### config.mk
export PLATFORM = ihp-sg13g2
export DESIGN_NAME = lsu_flat
export DESIGN_NICKNAME = d
export VERILOG_FILES = /design/src/rtl/lsu_if.sv /design/src/rtl/lsu.sv /design/src/flat_wrapper.sv
export SDC_FILE = /design/constraint.sdc
export NUM_CORES = 1
export LEC_CHECK = 0
export BUFFER_PORTS_ARGS = -buffer_cell sg13g2_buf_2
export CAP_MARGIN = 20
export CORE_UTILIZATION = 40
export CTS_BUF_LIST = sg13g2_buf_4 sg13g2_buf_8
export DETAILED_ROUTE_END_ITERATION = 10
export GPL_TIMING_DRIVEN = 0
export PLACE_DENSITY = 0.65
export SYNTH_ARGS = -nofsm -noshare
export SYNTH_HDL_FRONTEND = slang
export SYNTH_SLANG_ARGS = --single-unit
### constraint.sdc
create_clock -name clock -period 2.05 [get_ports clock]
set_clock_uncertainty 0.1 [all_clocks]
set_input_delay 0 -clock clock [delete_from_list [all_inputs] [get_ports clock]]
set_output_delay 0 -clock clock [all_outputs]
set_load 0.005 [all_outputs]
### src/rtl/lsu_if.sv
// lsu_if: data-RAM request/acknowledge bus between the load/store unit and memory
interface lsu_if #(
    parameter int n = 32
);
    logic         mem_req;
    logic         mem_we;
    logic [n-1:0] mem_addr;
    logic [3:0]   mem_be;
    logic [n-1:0] mem_wdata;
    logic         mem_ack;
    logic [n-1:0] mem_rdata;

    modport master(
        output mem_req, mem_we, mem_addr, mem_be, mem_wdata,
        input  mem_ack, mem_rdata
    );

    modport slave(
        input  mem_req, mem_we, mem_addr, mem_be, mem_wdata,
        output mem_ack, mem_rdata
    );
endinterface

### src/rtl/lsu.sv
// lsu: sequences one bus transaction per load/store, steers byte lanes, extends load data and flags faults
module lsu #(
    parameter int n   = 32,
    parameter int TMO = 15
) (
    input  logic         clock,
    input  logic         reset,
    input  logic         ld,
    input  logic         st,
    input  logic [2:0]   funct3,
    input  logic [n-1:0] addr,
    input  logic [n-1:0] wdata,
    output logic [n-1:0] rdata,
    output logic         done,
    output logic         stall,
    output logic         fault,
    lsu_if.master        bus
);
    typedef enum logic [1:0] {IDLE, BUSY, DONE} state_t;

    state_t       state, state_nx;
    logic [7:0]   timer;
    logic [1:0]   off;
    logic [2:0]   f3;
    logic         legal, aligned, go, ack_ok, tmo;
    logic [3:0]   be;
    logic [15:0]  s;
    logic [n-1:0] wd, ext;

    always_comb begin
        legal    = ld ? funct3 inside {3'b000, 3'b001, 3'b010, 3'b100, 3'b101}
                      : funct3 inside {3'b000, 3'b001, 3'b010};
        aligned  = funct3[1:0] == 2'b01 ? ~addr[0] : funct3[1:0] == 2'b10 ? addr[1:0] == 2'b00 : 1'b1;
        go       = (ld ^ st) & legal & aligned;
        be       = funct3[1:0] == 2'b00 ? 4'b0001 << addr[1:0]
                 : funct3[1:0] == 2'b01 ? (addr[1] ? 4'b1100 : 4'b0011) : 4'b1111;
        wd       = ~st ? '0 : funct3[1:0] == 2'b00 ? {4{wdata[7:0]}}
                 : funct3[1:0] == 2'b01 ? {2{wdata[15:0]}} : wdata;
        ack_ok   = state == BUSY && bus.mem_ack;
        // an ack arriving in the final wait cycle wins over the timeout
        tmo      = state == BUSY && !bus.mem_ack && timer == 8'(TMO - 1);
        s        = 16'(bus.mem_rdata >> {off, 3'b000});
        ext      = f3 == 3'b000 ? {{24{s[7]}}, s[7:0]}
                 : f3 == 3'b001 ? {{16{s[15]}}, s[15:0]}
                 : f3 == 3'b100 ? {24'b0, s[7:0]}
                 : f3 == 3'b101 ? {16'b0, s[15:0]} : bus.mem_rdata;
        state_nx = state == IDLE ? ((ld | st) ? (go ? BUSY : DONE) : IDLE)
                 : state == BUSY ? ((ack_ok | tmo) ? DONE : BUSY) : IDLE;
    end

    assign done  = state == DONE;
    assign stall = (ld | st) & ~done;

    always_ff @(posedge clock or negedge reset) begin
        if (!reset) begin
            state         <= IDLE;
            timer         <= '0;
            off           <= '0;
            f3            <= '0;
            rdata         <= '0;
            fault         <= 1'b0;
            bus.mem_req   <= 1'b0;
            bus.mem_we    <= 1'b0;
            bus.mem_addr  <= '0;
            bus.mem_be    <= '0;
            bus.mem_wdata <= '0;
        end else begin
            state <= state_nx;
            timer <= state == BUSY ? timer + 8'd1 : 8'd0;
            fault <= state_nx == DONE && !ack_ok;
            rdata <= (state == IDLE && state_nx == DONE) || tmo ? '0
                   : ack_ok && !bus.mem_we ? ext : rdata;
            if (state == IDLE && state_nx == BUSY) begin
                off           <= addr[1:0];
                f3            <= funct3;
                bus.mem_req   <= 1'b1;
                bus.mem_we    <= st;
                bus.mem_addr  <= {addr[n-1:2], 2'b00};
                bus.mem_be    <= be;
                bus.mem_wdata <= wd;
            end else if (state_nx != BUSY) begin
                bus.mem_req   <= 1'b0;
                bus.mem_we    <= 1'b0;
                bus.mem_addr  <= '0;
                bus.mem_be    <= '0;
                bus.mem_wdata <= '0;
            end
        end
    end
endmodule
### src/flat_wrapper.sv
// flat-port wrapper written by rule: the top's interface ports become plain ports
module lsu_flat 
#(
    parameter int n   = 32,
    parameter int TMO = 15
)
  (clock, reset, ld, st, funct3, addr, wdata, rdata, done, stall, fault, bus_mem_req, bus_mem_we, bus_mem_addr, bus_mem_be, bus_mem_wdata, bus_mem_ack, bus_mem_rdata);
  lsu_if #(.n(n)) bus_i ();
  input  logic clock;
  input  logic reset;
  input  logic ld;
  input  logic st;
  input  logic [2:0] funct3;
  input  logic [n-1:0] addr;
  input  logic [n-1:0] wdata;
  output logic [n-1:0] rdata;
  output logic done;
  output logic stall;
  output logic fault;
  output wire logic [$bits(bus_i.mem_req)-1:0] bus_mem_req;
  output wire logic [$bits(bus_i.mem_we)-1:0] bus_mem_we;
  output wire logic [$bits(bus_i.mem_addr)-1:0] bus_mem_addr;
  output wire logic [$bits(bus_i.mem_be)-1:0] bus_mem_be;
  output wire logic [$bits(bus_i.mem_wdata)-1:0] bus_mem_wdata;
  input wire logic [$bits(bus_i.mem_ack)-1:0] bus_mem_ack;
  input wire logic [$bits(bus_i.mem_rdata)-1:0] bus_mem_rdata;
  assign bus_mem_req = bus_i.mem_req;
  assign bus_mem_we = bus_i.mem_we;
  assign bus_mem_addr = bus_i.mem_addr;
  assign bus_mem_be = bus_i.mem_be;
  assign bus_mem_wdata = bus_i.mem_wdata;
  assign bus_i.mem_ack = bus_mem_ack;
  assign bus_i.mem_rdata = bus_mem_rdata;
  lsu #(.n(n), .TMO(TMO)) u_core (.clock(clock), .reset(reset), .ld(ld), .st(st), .funct3(funct3), .addr(addr), .wdata(wdata), .rdata(rdata), .done(done), .stall(stall), .fault(fault), .bus(bus_i));
endmodule
==> load_flow_metrics.sql, run 1 <==
INSERT INTO impl_metrics (metric_group, metric, value, unit) VALUES
('worst_setup_path', 'cp.arrival', '2030', 'ps'),
('worst_setup_path', 'critPathMaxStageDelay', '390', 'ps'),
('worst_setup_path', 'cell_family_contributing_the_most_delay_on_the_critical_path', 'buffers and inverters', ''),
('cells_and_area', 'design.final.nets', '1241', ''),
('synth', 'synth_cell_types', '34', ''),
('sta', 'final_max_slew_viol_count', '0', ''),
('die', 'design.portCount', '209', ''),
('grt', 'overall_track_demand_over_capacity_in_global_routing', '0.1074', ''),
('die', 'initial_utilization', '0.4056', ''),
('grt', 'number_of_global_route_vias_before_repair', '6840', ''),
('power', 'overall_power_after_layout', '8.228', 'mW'),
('synth', 'yosys_register_bits', '116', ''),
('clock_network', 'clock_tree.htree_level_count', '5', ''),
('sta', 'grt_setup_unrepaired', 'no', ''),
('worst_setup_path', 'crit_path_end_kind', 'flop', ''),
('sta', 'number_of_max_fanout_violations_in_the_final_report', '1', ''),
('power', 'power.leakage', '787.2', 'nW'),
('sta', 'endpoints_failing_setup', '0', ''),
('sta', 'slew_headroom', '0.8485', ''),
('drt', 'vias', '6460', ''),
('synth', 'post_synth_instance_area', '10820', 'µm²'),
('run_status', 'run_status', 'finished with violations', ''),
('sta', 'min_period_over_period', '0.9538', ''),
('placement', 'gp_routability_congestion', '0.5595', ''),
('die', 'taps', '0', ''),
('worst_setup_path', 'startpoint', 'funct3[0]', ''),
('synth', 'syn-mean-instance-area', '15.69', 'µm²'),
('drt', 'detail_route.wl_per_cell', '27.73', 'µm'),
('die', 'placeableCoreArea', '26680', 'µm²'),
('worst_setup_path', 'critical_path_class', 'in2reg', ''),
('worst_setup_path', 'worstPathRequired', '2130', 'ps'),
('drt', 'drt_iter0_drc', '386', ''),
('placement', 'detailed_place_hpwl', '22960', 'µm'),
('placement', 'dpl_cell_area', '13150', 'µm²'),
('cells_and_area', 'n_antenna_cell', '0', ''),
('synth', 'post_synthesis_sequential_area_ratio', '0.5251', ''),
('synth', 'yosysWarningCount', '1', ''),
('placement', 'placement.io_buffers', '206', ''),
('die', 'die_y', '199.5', 'µm'),
('sta', 'minimum_clock_period', '1955', 'ps'),
('worst_setup_path', 'critical_path.most_common_cell', 'sg13g2_buf_2', ''),
('sta', 'hold_violations', '0', ''),
('run_status', 'violations_in_the_final_reports', 'fanout limit', ''),
('drt', 'metal3RoutedLength', '13890', 'µm'),
('drt', 'metal4RoutedLength', '1371', 'µm'),
('worst_setup_path', 'worstPathMaxFanout', '8', ''),
('synth', 'synth_cells', '690', ''),
('grt', 'grt_max_degree', '17', ''),
('cells_and_area', 'area_growth_syn_to_layout', '51.99', '%'),
('clock_network', 'cts.repair_timing.setup_buffer_count', '0', ''),
('grt', 'antenna_found_initial', '0', ''),
('clock_network', 'numCtsBuffers', '49', ''),
('drt', 'post_drt_via_cell_ratio', '5.632', ''),
('clock_network', 'cts_tree', 'built', ''),
('worst_setup_path', 'cp_cell_sequence', 'dlygate4sd3_1 -> buf_2 -> buf_2 -> buf_1 -> buf_2 -> buf_2 -> nand2_1 -> a21oi_1 -> a21oi_1 -> dlygate4sd3_1 -> o21ai_1 -> dlygate4sd3_1', ''),
('cells_and_area', 'stdcell_count', '1147', ''),
('drt', 'drc_errors', '0', ''),
('die', 'placementRows', '43', ''),
('clock_network', 'cts_root_buffer', 'sg13g2_buf_8', ''),
('power', 'max-vdd-ir-drop', '0.006543', 'V'),
('hold_path', 'worst_hold_path_type', 'in2reg', ''),
('sta', 'setup_total_negative_slack', '0', 'ps'),
('clock_network', 'clk-insertion-delay-late', '300', 'ps'),
('cells_and_area', 'sequential_cell_area', '5683', 'µm²'),
('power', 'pwr_density_cell', '500.2', 'nW/µm²'),
('clock_network', 'clkTransAtPathRegs', '20', 'ps'),
('die', 'die-area', '39800', 'µm²'),
('clock_network', 'clock_sinks', '116', ''),
('cells_and_area', 'multiInputGateArea', '4235', 'µm²'),
('cells_and_area', 'mostFrequentLayoutCell', 'sg13g2_buf_2', ''),
('drt', 'drt-metal2-wl', '16460', 'µm');
-- metrics by stage --
step	setup slack (ps)	hold WS, ps
5_1_grt	31.52	16.36
3_3_place_gp	213.6	73.88
2_1_floorplan	847.8	-6.644
4_1_cts	106.6	1.375
6_report	94.61	29.65
3_5_place_dp	284.5	77.59
-- repair_timing --
action                     CTS  global route
hold endpoints to repair   102             0
hold buffers               127             0
resized for setup            0             3
setup endpoints to repair    0             2
-- cells in the mapped netlist --
master	instances	area [µm²]
sg13g2_o21ai_1	134	1216
sg13g2_nand2_1	128	929.0
sg13g2_dfrbpq_1	116	5683
sg13g2_inv_1	51	277.6
sg13g2_a21oi_1	48	435.5
sg13g2_nor2_1	28	203.2
sg13g2_buf_1	22	159.7
sg13g2_nand2b_1	22	199.6
sg13g2_and2_1	18	163.3
sg13g2_nor2b_1	18	163.3
sg13g2_a22oi_1	15	162.7
sg13g2_nand3_1	14	127.0
sg13g2_buf_2	13	117.9
sg13g2_buf_4	10	145.2
sg13g2_mux2_1	7	127.0
sg13g2_buf_8	6	141.5
sg13g2_or2_1	5	45.36
sg13g2_a21o_1	4	50.80
sg13g2_or3_1	4	50.80
sg13g2_xor2_1	4	58.06
sg13g2_nand3b_1	3	38.10
sg13g2_xnor2_1	3	43.55
sg13g2_and3_2	2	25.40
sg13g2_mux2_2	2	39.92
sg13g2_nand4_1	2	21.77
sg13g2_nor3_1	2	18.14
sg13g2_nor3_2	2	32.66
sg13g2_buf_16	1	45.36
sg13g2_inv_4	1	10.89
sg13g2_mux4_1	1	38.10
sg13g2_nor2b_2	1	12.70
sg13g2_nor4_1	1	10.89
sg13g2_nor4_2	1	21.77
sg13g2_tielo	1	7.258
-- final cells by class --
| type | instances | area share |
|---|---|---|
| sequential | 116 | 0.3455 |
| timing repair buffer | 395 | 0.2673 |
| multi-input combinational | 469 | 0.2574 |
| clock buffer | 49 | 0.07026 |
| buffer | 52 | 0.03717 |
| inverter | 52 | 0.01754 |
| clock inverter | 12 | 0.003971 |
| tie | 2 | 0.0008824 |
-- kinds of logic after synthesis --
| family | after synthesis | synth area share |
|---|---|---|
| DFF | 116 | 0.5251 |
| muxes | 10 | 0.01894 |
| other | 1 | 0.0006706 |
| and+or+nand+nor | 251 | 0.1906 |
| xor gates and xnor gates | 7 | 0.009389 |
| buffers and inverters | 104 | 0.08299 |
| AOI/OAI and AO/OA | 201 | 0.1723 |
-- power by group --
group	total, mW	internal, mW	switching (mW)
clock	2.59	1.76	0.829
combinational	2.01	1.03	0.977
sequential	3.63	3.51	0.116
total	8.23	6.31	1.92
-- worst min-delay path, stage by stage --
cell            delay, ps
sg13g2_buf_2           70
sg13g2_nand3_1         40
sg13g2_buf_2          120
sg13g2_buf_4          120
sg13g2_o21ai_1         50
-- final timing paths --
kind | end | slack [ps] | cells after the start
max reg2reg | u_core.rdata[15]$_DFFE_PN0P_ | 180 | 11
max | u_core.bus.mem_wdata[31]$_DFFE_PN0P_ | 90 | 12
min reg2reg | u_core.bus.mem_addr[31]$_DFFE_PN0P_ | 180 | 2
min | u_core.bus.mem_wdata[10]$_DFFE_PN0P_ | 30 | 5
max in group asynchronous | u_core.bus.mem_wdata[20]$_DFFE_PN0P_ | 1000 | 5
min in group asynchronous | u_core.off[1]$_DFFE_PN0P_ | 150 | 3
-- layer usage --
layer   share of wire  GRT usage
Metal4          0.043   0.006122
Metal5         0.0023          0
Metal2           0.52     0.2671
Metal3           0.44     0.1671
-- registers in the layout, indices dropped and copies added, names as in the netlist --
name / cells
u_core.bus.mem_addr: 30
u_core.bus.mem_be: 4
u_core.bus.mem_req: 1
u_core.bus.mem_wdata: 32
u_core.bus.mem_we: 1
u_core.f3: 3
u_core.fault: 1
u_core.off: 2
u_core.rdata: 32
u_core.state: 2
u_core.timer: 8
No activity file was read; power rests on OpenSTA's default activity.
==> run 2: changes to the inputs <==
Settings changed: CORE_UTILIZATION 40 to 57, PLACE_DENSITY 0.65 to 0.89.
==> run 2 against run 1 <==
  * Sequential power about the same
  * Hold slack better by 8.6 ps
  * Die area is 25% lower
  * Clock-buffer cell count stayed put
  * Total power decreased by 6.4%
  * Design area about the same
  * Critical path depth unchanged
  * Critical endpoint is now u_core.bus.mem_wdata[24]$_DFFE_PN0P_
  * Final cell count up 1.6%
  * Utilization rose by 26 points
  * Critical path type unchanged
  * Register-to-register slack lost 50 ps
  * Sequential share of layout area hardly changed
  * The run still ends with fanout limit unresolved
  * Via count rose by 18%
==> load_flow_metrics.sql, run 2 (synthesis gave the netlist of run 1 again) <==
INSERT INTO impl_metrics (metric_group, metric, value, unit) VALUES
('sta', 'grt_setup_unrepaired', 'no', ''),
('worst_setup_path', 'cp_num_buf_inv', '8', ''),
('power', 'max-vdd-ir-drop', '0.01757', 'V'),
('sta', 'minimum_clock_period', '2014', 'ps'),
('worst_setup_path', 'timing.rr.end', 'u_core.bus.mem_wdata[24]$_DFFE_PN0P_', ''),
('hold_path', 'worst_hold_path_type', 'in2reg', ''),
('die', 'die_w', '172.8', 'µm'),
('clock_network', 'clk-insertion-delay-late', '420', 'ps'),
('drt', 'drt_pre_antenna_iters', '5', ''),
('worst_setup_path', 'worstPathRequired', '2260', 'ps'),
('sta', 'slew_headroom', '0.8360', ''),
('die', 'placementRows', '36', ''),
('job', 'maxCapViolations', '0', ''),
('sta', 'setup_total_negative_slack', '0', 'ps'),
('worst_setup_path', 'crit_path_end_kind', 'flop', ''),
('cells_and_area', 'n_antenna_cell', '0', ''),
('cells_and_area', 'mostFrequentLayoutCell', 'sg13g2_buf_2', ''),
('hold_path', 'worst_min_delay_path_startpoint', 'addr[23]', ''),
('hold_path', 'worstHoldEndpoint', 'u_core.bus.mem_addr[23]$_DFFE_PN0P_', ''),
('die', 'initial_utilization', '0.5794', ''),
('drt', 'drc_errors', '0', ''),
('die', 'taps', '0', ''),
('cells_and_area', 'design.final.nets', '1259', ''),
('die', 'die-area', '29860', 'µm²'),
('worst_setup_path', 'worstRegToRegCells', '9', ''),
('cells_and_area', 'fill_cells', '535', ''),
('clock_network', 'clock_tree.htree_level_count', '5', ''),
('sta', 'timing_worst_slew_pin_value', '411.3', 'ps'),
('sta', 'number_of_max_fanout_violations_in_the_final_report', '1', ''),
('drt', 'route.final.wire_length', '39030', 'µm'),
('run_status', 'run_status', 'finished with violations', ''),
('worst_setup_path', 'cp_cell_sequence', 'dlygate4sd3_1 -> buf_2 -> buf_2 -> buf_1 -> buf_1 -> buf_2 -> nand2_1 -> a21oi_1 -> a21oi_1 -> dlygate4sd3_1 -> o21ai_1 -> dlygate4sd3_1', ''),
('drt', 'post_drt_via_cell_ratio', '6.571', ''),
('cells_and_area', 'finalInstanceArea', '16450', 'µm²'),
('grt', 'overall_track_demand_over_capacity_in_global_routing', '0.1748', ''),
('drt', 'detail_route.wl_per_cell', '33.50', 'µm'),
('clock_network', 'clkTransAtPathRegs', '40', 'ps'),
('clock_network', 'clock_path_buffers', '3', ''),
('grt', 'gr-total-overflow', '0', ''),
('worst_setup_path', 'cell_family_contributing_the_most_delay_on_the_critical_path', 'buffers and inverters', ''),
('placement', 'detailed_place_hpwl', '22020', 'µm'),
('sta', 'hold_violations', '0', ''),
('sta', 'final_max_slew_viol_count', '0', ''),
('grt', 'number_of_global_route_vias_before_repair', '7329', ''),
('power', 'pwr_density_cell', '468.2', 'nW/µm²'),
('worst_setup_path', 'r2r_setup_slack', '130', 'ps'),
('clock_network', 'cts_tree', 'built', ''),
('die', 'design.portCount', '209', ''),
('worst_setup_path', 'rr_startpoint', 'u_core.state[1]$_DFF_PN0_', ''),
('placement', 'placement.io_buffers', '206', ''),
('sta', 'hold_slack', '38.23', 'ps'),
('worst_setup_path', 'worstPathMaxFanout', '8', ''),
('worst_setup_path', 'cp.arrival', '2220', 'ps'),
('cells_and_area', 'reg_top3', 'u_core.bus.mem_wdata: 32 flops, u_core.rdata: 32 flops, u_core.bus.mem_addr: 30 flops', ''),
('run_status', 'violations_in_the_final_reports', 'fanout limit', ''),
('clock_network', 'numCtsBuffers', '49', ''),
('worst_setup_path', 'critical_path_class', 'in2reg', ''),
('grt', 'antenna_found_initial', '0', ''),
('cells_and_area', 'sequential_cell_area', '5683', 'µm²'),
('cells_and_area', 'area_growth_syn_to_layout', '51.95', '%'),
('cells_and_area', 'share_of_final_layout_standard_cells_stronger_than_drive_strength_1', '0.2575', ''),
('grt', 'grt_first_pass_wirelength', '56950', 'µm'),
('drt', 'drt_iter0_drc', '974', ''),
('cells_and_area', 'multiInputGateArea', '4244', 'µm²'),
('die', 'placeableCoreArea', '18680', 'µm²'),
('worst_setup_path', 'critical-path-slowest-cell', 'sg13g2_dlygate4sd3_1', ''),
('hold_path', 'hold-path-cell-count', '4', ''),
('worst_setup_path', 'start_kind', 'primary input', ''),
('drt', 'antenna_left', '0', ''),
('placement', 'dpl_cell_area', '13140', 'µm²'),
('clock_network', 'cts_root_buffer', 'sg13g2_buf_4', ''),
('sta', 'endpoints_failing_setup', '0', ''),
('sta', 'max_freq', '496.6', 'MHz'),
('worst_setup_path', 'critPathMaxStageDelay', '410', 'ps'),
('placement', 'gp_routability_congestion', '0.5834', ''),
('drt', 'vias', '7655', ''),
('cells_and_area', 'mostFrequentLayoutCells', 'sg13g2_buf_2, sg13g2_dlygate4sd3_1, sg13g2_o21ai_1, sg13g2_nand2_1, sg13g2_dfrbpq_1', ''),
('die', 'die_y', '172.8', 'µm'),
('sta', 'min_period_over_period', '0.9823', ''),
('grt', 'grt_max_degree', '17', ''),
('clock_network', 'clock_sinks', '116', ''),
('power', 'overall_power_after_layout', '7.700', 'mW'),
('power', 'power.leakage', '319.4', 'nW');
run 2: cell count changes in the layout (fill, tap and decap cells not counted), sizes merged:
| cell | change |
|---|---|
| dlygate4sd3 | +17 |
| buf | +1 |
run 2: metrics by stage:
step / worst slack (ps) / utilization / std cells
after global placement: 319.9 / 0.6798 / 897
after global routing: 13.78 / 0.8803 / 1165
after floorplan: 847.8 / - / 691
after CTS: 81.11 / 0.8804 / 1165
after detailed placement: 326.8 / 0.7035 / 958
final: 36.38 / 0.8803 / 1165
run 2: power by group:
group          switching (mW)  internal [mW]
registers               0.131           3.50
clock network           0.787           1.18
logic                    1.07           1.04
run 2: worst max path at each step:
| stage | depth (start not counted) | from | end | slack [ps] |
|---|---|---|---|---|
| 2_1_floorplan | 7 | u_core.off[1]$_DFFE_PN0P_ | u_core.rdata[21]$_DFFE_PN0P_ | 850 |
| 3_3_place_gp | 1 | reset | u_core.rdata[3]$_DFFE_PN0P_ | 320 |
| 3_5_place_dp | 10 | u_core.state[1]$_DFF_PN0_ | u_core.bus.mem_addr[16]$_DFFE_PN0P_ | 330 |
| 4_1_cts | 8 | u_core.state[1]$_DFF_PN0_ | u_core.bus.mem_wdata[16]$_DFFE_PN0P_ | 80 |
| 5_1_grt | 12 | funct3[0] | u_core.bus.mem_wdata[24]$_DFFE_PN0P_ | 10 |
| 6_report | 12 | funct3[0] | u_core.bus.mem_wdata[24]$_DFFE_PN0P_ | 40 |
run 2: per-layer routing:
layer   track usage  vias to the layer above  wire length [µm]  part of all wire
Metal4      0.04114                       10              6084              0.16
Metal2       0.4705                     3585             18270              0.47
Metal1            -                     3306                 -                 -
Metal5            0                        -                33           0.00085
Metal3       0.2208                      754             14630              0.37
run 2: timing repair:
| item | CTS | global route |
|---|---|---|
| gates resized for setup | 0 | 6 |
| setup buffers | 0 | 2 |
| hold endpoints to repair | 114 | 0 |
| hold buffers | 146 | 0 |
| endpoints found under the setup margin | 0 | 9 |
run 2: area by class of cell:
cell class / count / area share
plain buffers: 52 / 0.03707
clock buffers: 49 / 0.05207
clock inverters: 12 / 0.003972
inverters: 52 / 0.01754
multi-input cells: 469 / 0.2581
flip-flops and latches: 116 / 0.3455
tie cells: 2 / 0.0008826
repair buffers: 413 / 0.2849
run 2: worst reg2reg max path: stages, from the launching register on:
cell and delay [ps]:
sg13g2_dfrbpq_1 200, sg13g2_nand2b_1 90, sg13g2_buf_2 80, sg13g2_buf_1 150, sg13g2_nor3_2 190, sg13g2_buf_1 180, sg13g2_buf_1 230, sg13g2_nand2_1 110
sg13g2_o21ai_1 60, sg13g2_dlygate4sd3_1 410
==> run 3: changes to the inputs <==
Settings changed: CORE_UTILIZATION 57 to 25, PLACE_DENSITY 0.89 to unset, RECOVER_POWER set to 50.
==> run 3 against run 2 <==
  * Die area up 98%
  * First-iteration DRC count fell by 56%
  * Fmax increased by 4.6%
  * Hold slack lost 10 ps
  * Via count decreased by 14%
  * Flip-flop and latch count stayed put
  * The run still ends with fanout limit unresolved
  * Critical path type is now reg2reg
  * Global-route usage decreased by 9.7 points
  * Worst setup slack better by 89 ps
  * Clock-buffer cell count stayed put
  * Largest power group unchanged
  * Critical path depth is 1 lower
  * Non-clock buffer count shrank 22
  * Register-to-register slack about the same
==> load_flow_metrics.sql, run 3 (synthesis gave the netlist of run 1 again) <==
INSERT INTO impl_metrics (metric_group, metric, value, unit) VALUES
('grt', 'grt_max_degree', '17', ''),
('grt', 'overall_track_demand_over_capacity_in_global_routing', '0.07763', ''),
('drt', 'drt_pre_antenna_iters', '5', ''),
('sta', 'final_max_slew_viol_count', '0', ''),
('sta', 'grt_setup_unrepaired', 'no', ''),
('clock_network', 'clock_tree.htree_level_count', '5', ''),
('hold_path', 'worstHoldEndpoint', 'u_core.bus.mem_be[1]$_DFFE_PN0P_', ''),
('power', 'max-vdd-ir-drop', '0.01031', 'V'),
('sta', 'number_of_max_fanout_violations_in_the_final_report', '1', ''),
('clock_network', 'numCtsBuffers', '49', ''),
('grt', 'number_of_global_route_vias_before_repair', '6865', ''),
('cells_and_area', 'mostFrequentLayoutCell', 'sg13g2_buf_1', ''),
('worst_setup_path', 'timing.rr.end', 'u_core.rdata[15]$_DFFE_PN0P_', ''),
('grt', 'gr-total-overflow', '0', ''),
('drt', 'drc_errors', '0', ''),
('clock_network', 'cts_root_buffer', 'sg13g2_buf_8', ''),
('worst_setup_path', 'rr_startpoint', 'u_core.off[1]$_DFFE_PN0P_', ''),
('cells_and_area', 'area_growth_syn_to_layout', '49.51', '%'),
('worst_setup_path', 'start_kind', 'flop', ''),
('worst_setup_path', 'worstRegToRegCells', '11', ''),
('drt', 'drt_iter0_drc', '424', ''),
('die', 'placeableCoreArea', '42330', 'µm²'),
('sta', 'minimum_clock_period', '1924', 'ps'),
('cells_and_area', 'fill_cells', '2725', ''),
('die', 'design.portCount', '209', ''),
('placement', 'detailed_place_hpwl', '25850', 'µm'),
('power', 'power.leakage', '1745', 'nW'),
('sta', 'final_worst_setup_slack', '125.7', 'ps'),
('placement', 'gp_routability_congestion', '0.5571', ''),
('die', 'die_w', '243.1', 'µm'),
('die', 'initial_utilization', '0.2557', ''),
('worst_setup_path', 'worstPathMaxFanout', '8', ''),
('drt', 'post_drt_via_cell_ratio', '5.748', ''),
('cells_and_area', 'reg_top3', 'u_core.bus.mem_wdata: 32 flops, u_core.rdata: 32 flops, u_core.bus.mem_addr: 30 flops', ''),
('drt', 'antenna_left', '0', ''),
('sta', 'hold_violations', '0', ''),
('grt', 'grt_first_pass_wirelength', '51320', 'µm'),
('cells_and_area', 'finish.utilization', '0.3823', ''),
('hold_path', 'hold-path-cell-count', '4', ''),
('placement', 'placement.io_buffers', '206', ''),
('worst_setup_path', 'worstPathRequired', '2110', 'ps'),
('drt', 'vias', '6570', ''),
('sta', 'hold_slack', '28.23', 'ps'),
('clock_network', 'cts.repair_timing.setup_buffer_count', '0', ''),
('worst_setup_path', 'critical_path_class', 'reg2reg', ''),
('drt', 'detail_route.wl_per_cell', '30.34', 'µm'),
('sta', 'endpoints_failing_setup', '0', ''),
('sta', 'min_period_over_period', '0.9387', ''),
('power', 'pwr_density_cell', '505.9', 'nW/µm²'),
('worst_setup_path', 'crit_path_end_kind', 'flop', ''),
('sta', 'max_freq', '519.7', 'MHz'),
('run_status', 'run_status', 'finished with violations', ''),
('die', 'placementRows', '54', ''),
('cells_and_area', 'n_antenna_cell', '0', ''),
('drt', 'route.final.wire_length', '34680', 'µm'),
('job', 'maxCapViolations', '0', ''),
('clock_network', 'cts_tree', 'built', ''),
('clock_network', 'clk-insertion-delay-late', '300', 'ps'),
('cells_and_area', 'design.final.nets', '1237', ''),
('worst_setup_path', 'cp.arrival', '1980', 'ps'),
('cells_and_area', 'share_of_final_layout_standard_cells_stronger_than_drive_strength_1', '0.1654', ''),
('worst_setup_path', 'r2r_setup_slack', '130', 'ps'),
('placement', 'pre_cts_slack', '137.1', 'ps'),
('hold_path', 'worst_min_delay_path_startpoint', 'funct3[0]', ''),
('die', 'die_y', '243.1', 'µm'),
('die', 'taps', '0', ''),
('clock_network', 'clock_path_buffers', '3', ''),
('run_status', 'violations_in_the_final_reports', 'fanout limit', ''),
('grt', 'antenna_found_initial', '0', ''),
('sta', 'slew_headroom', '0.8425', ''),
('sta', 'setup_total_negative_slack', '0', 'ps'),
('clock_network', 'clock_sinks', '116', ''),
('hold_path', 'worst_hold_path_type', 'in2reg', ''),
('clock_network', 'clkTransAtPathRegs', '30', 'ps'),
('sta', 'timing_worst_slew_pin_value', '394.9', 'ps'),
('die', 'die-area', '59080', 'µm²'),
('cells_and_area', 'mostFrequentLayoutCells', 'sg13g2_buf_1, sg13g2_o21ai_1, sg13g2_nand2_1, sg13g2_dlygate4sd3_1, sg13g2_dfrbpq_1', '');
==> run 3: cell count changes in the layout (fill, tap and decap cells not counted), moves of 22 or more <==
cell | before | now
sg13g2_dlygate4sd3_1 | 144 | 122
sg13g2_buf_4 | 43 | 10
sg13g2_buf_1 | 81 | 189
sg13g2_buf_8 | 22 | 55
sg13g2_buf_2 | 223 | 115
==> run 3: what timing repair did <==
| item | CTS | global route |
|---|---|---|
| endpoints found under the hold margin | 103 | 0 |
| endpoints found under the setup margin | 0 | 8 |
| gates resized for setup | 0 | 2 |
| hold buffers | 122 | 0 |
==> run 3: per-stage QoR <==
stage	std cells	total power [mW]	area, µm²
final	1143	8.185	16180
after global routing	1143	8.535	16180
after CTS	1143	8.253	16370
after detailed placement	960	5.417	13160
after global placement	897	5.293	12700
after floorplan	691	4.679	10830
==> run 3: critical path, stage by stage, from the launching register on <==
cell and delay, ps:
sg13g2_dfrbpq_1 210, sg13g2_buf_16 90, sg13g2_buf_2 90, sg13g2_buf_2 140
sg13g2_buf_2 120, sg13g2_buf_1 180, sg13g2_and2_1 130, sg13g2_a21oi_1 60
sg13g2_o21ai_1 50, sg13g2_nand4_1 140, sg13g2_dlygate4sd3_1 430, sg13g2_o21ai_1 40
==> run 3: routing by layer <==
| layer | up-vias | track usage | wire length, µm |
|---|---|---|---|
| Metal1 | 3267 | - | - |
| Metal2 | 3097 | 0.1892 | 17810 |
| Metal3 | 203 | 0.1236 | 15360 |
| Metal4 | 3 | 0.004360 | 1490 |
| Metal5 | - | 0 | 11 |
==> run 3: worst max-delay path by stage <==
stage / startpoint / to / slack (ps) / depth (start not counted)
3_3_place_gp: reset / u_core.bus.mem_addr[16]$_DFFE_PN0P_ / 160 / 1
5_1_grt: u_core.off[1]$_DFFE_PN0P_ / u_core.rdata[15]$_DFFE_PN0P_ / 20 / 11
6_report: u_core.off[1]$_DFFE_PN0P_ / u_core.rdata[15]$_DFFE_PN0P_ / 130 / 11
3_5_place_dp: u_core.state[1]$_DFF_PN0_ / u_core.bus.mem_addr[6]$_DFFE_PN0P_ / 140 / 10
4_1_cts: u_core.off[1]$_DFFE_PN0P_ / u_core.rdata[15]$_DFFE_PN0P_ / 70 / 11
2_1_floorplan: u_core.off[1]$_DFFE_PN0P_ / u_core.rdata[21]$_DFFE_PN0P_ / 850 / 7
==> run 3: cell type report <==
class / count / area, µm² / share of cell area
buffer: 52 / 604.2 / 0.03734
multi-input combinational: 469 / 4235 / 0.2617
clock buffer: 49 / 1156 / 0.07143
clock inverter: 12 / 65.32 / 0.004037
inverter: 52 / 288.5 / 0.01783
timing repair buffer: 391 / 4135 / 0.2556
tie: 2 / 14.52 / 0.0008971
sequential: 116 / 5683 / 0.3512
==> run 3: where the power goes <==
part	switching (mW)	internal (mW)
clock network	0.855	1.76
logic	1.01	0.934
registers	0.108	3.51
total	1.98	6.21
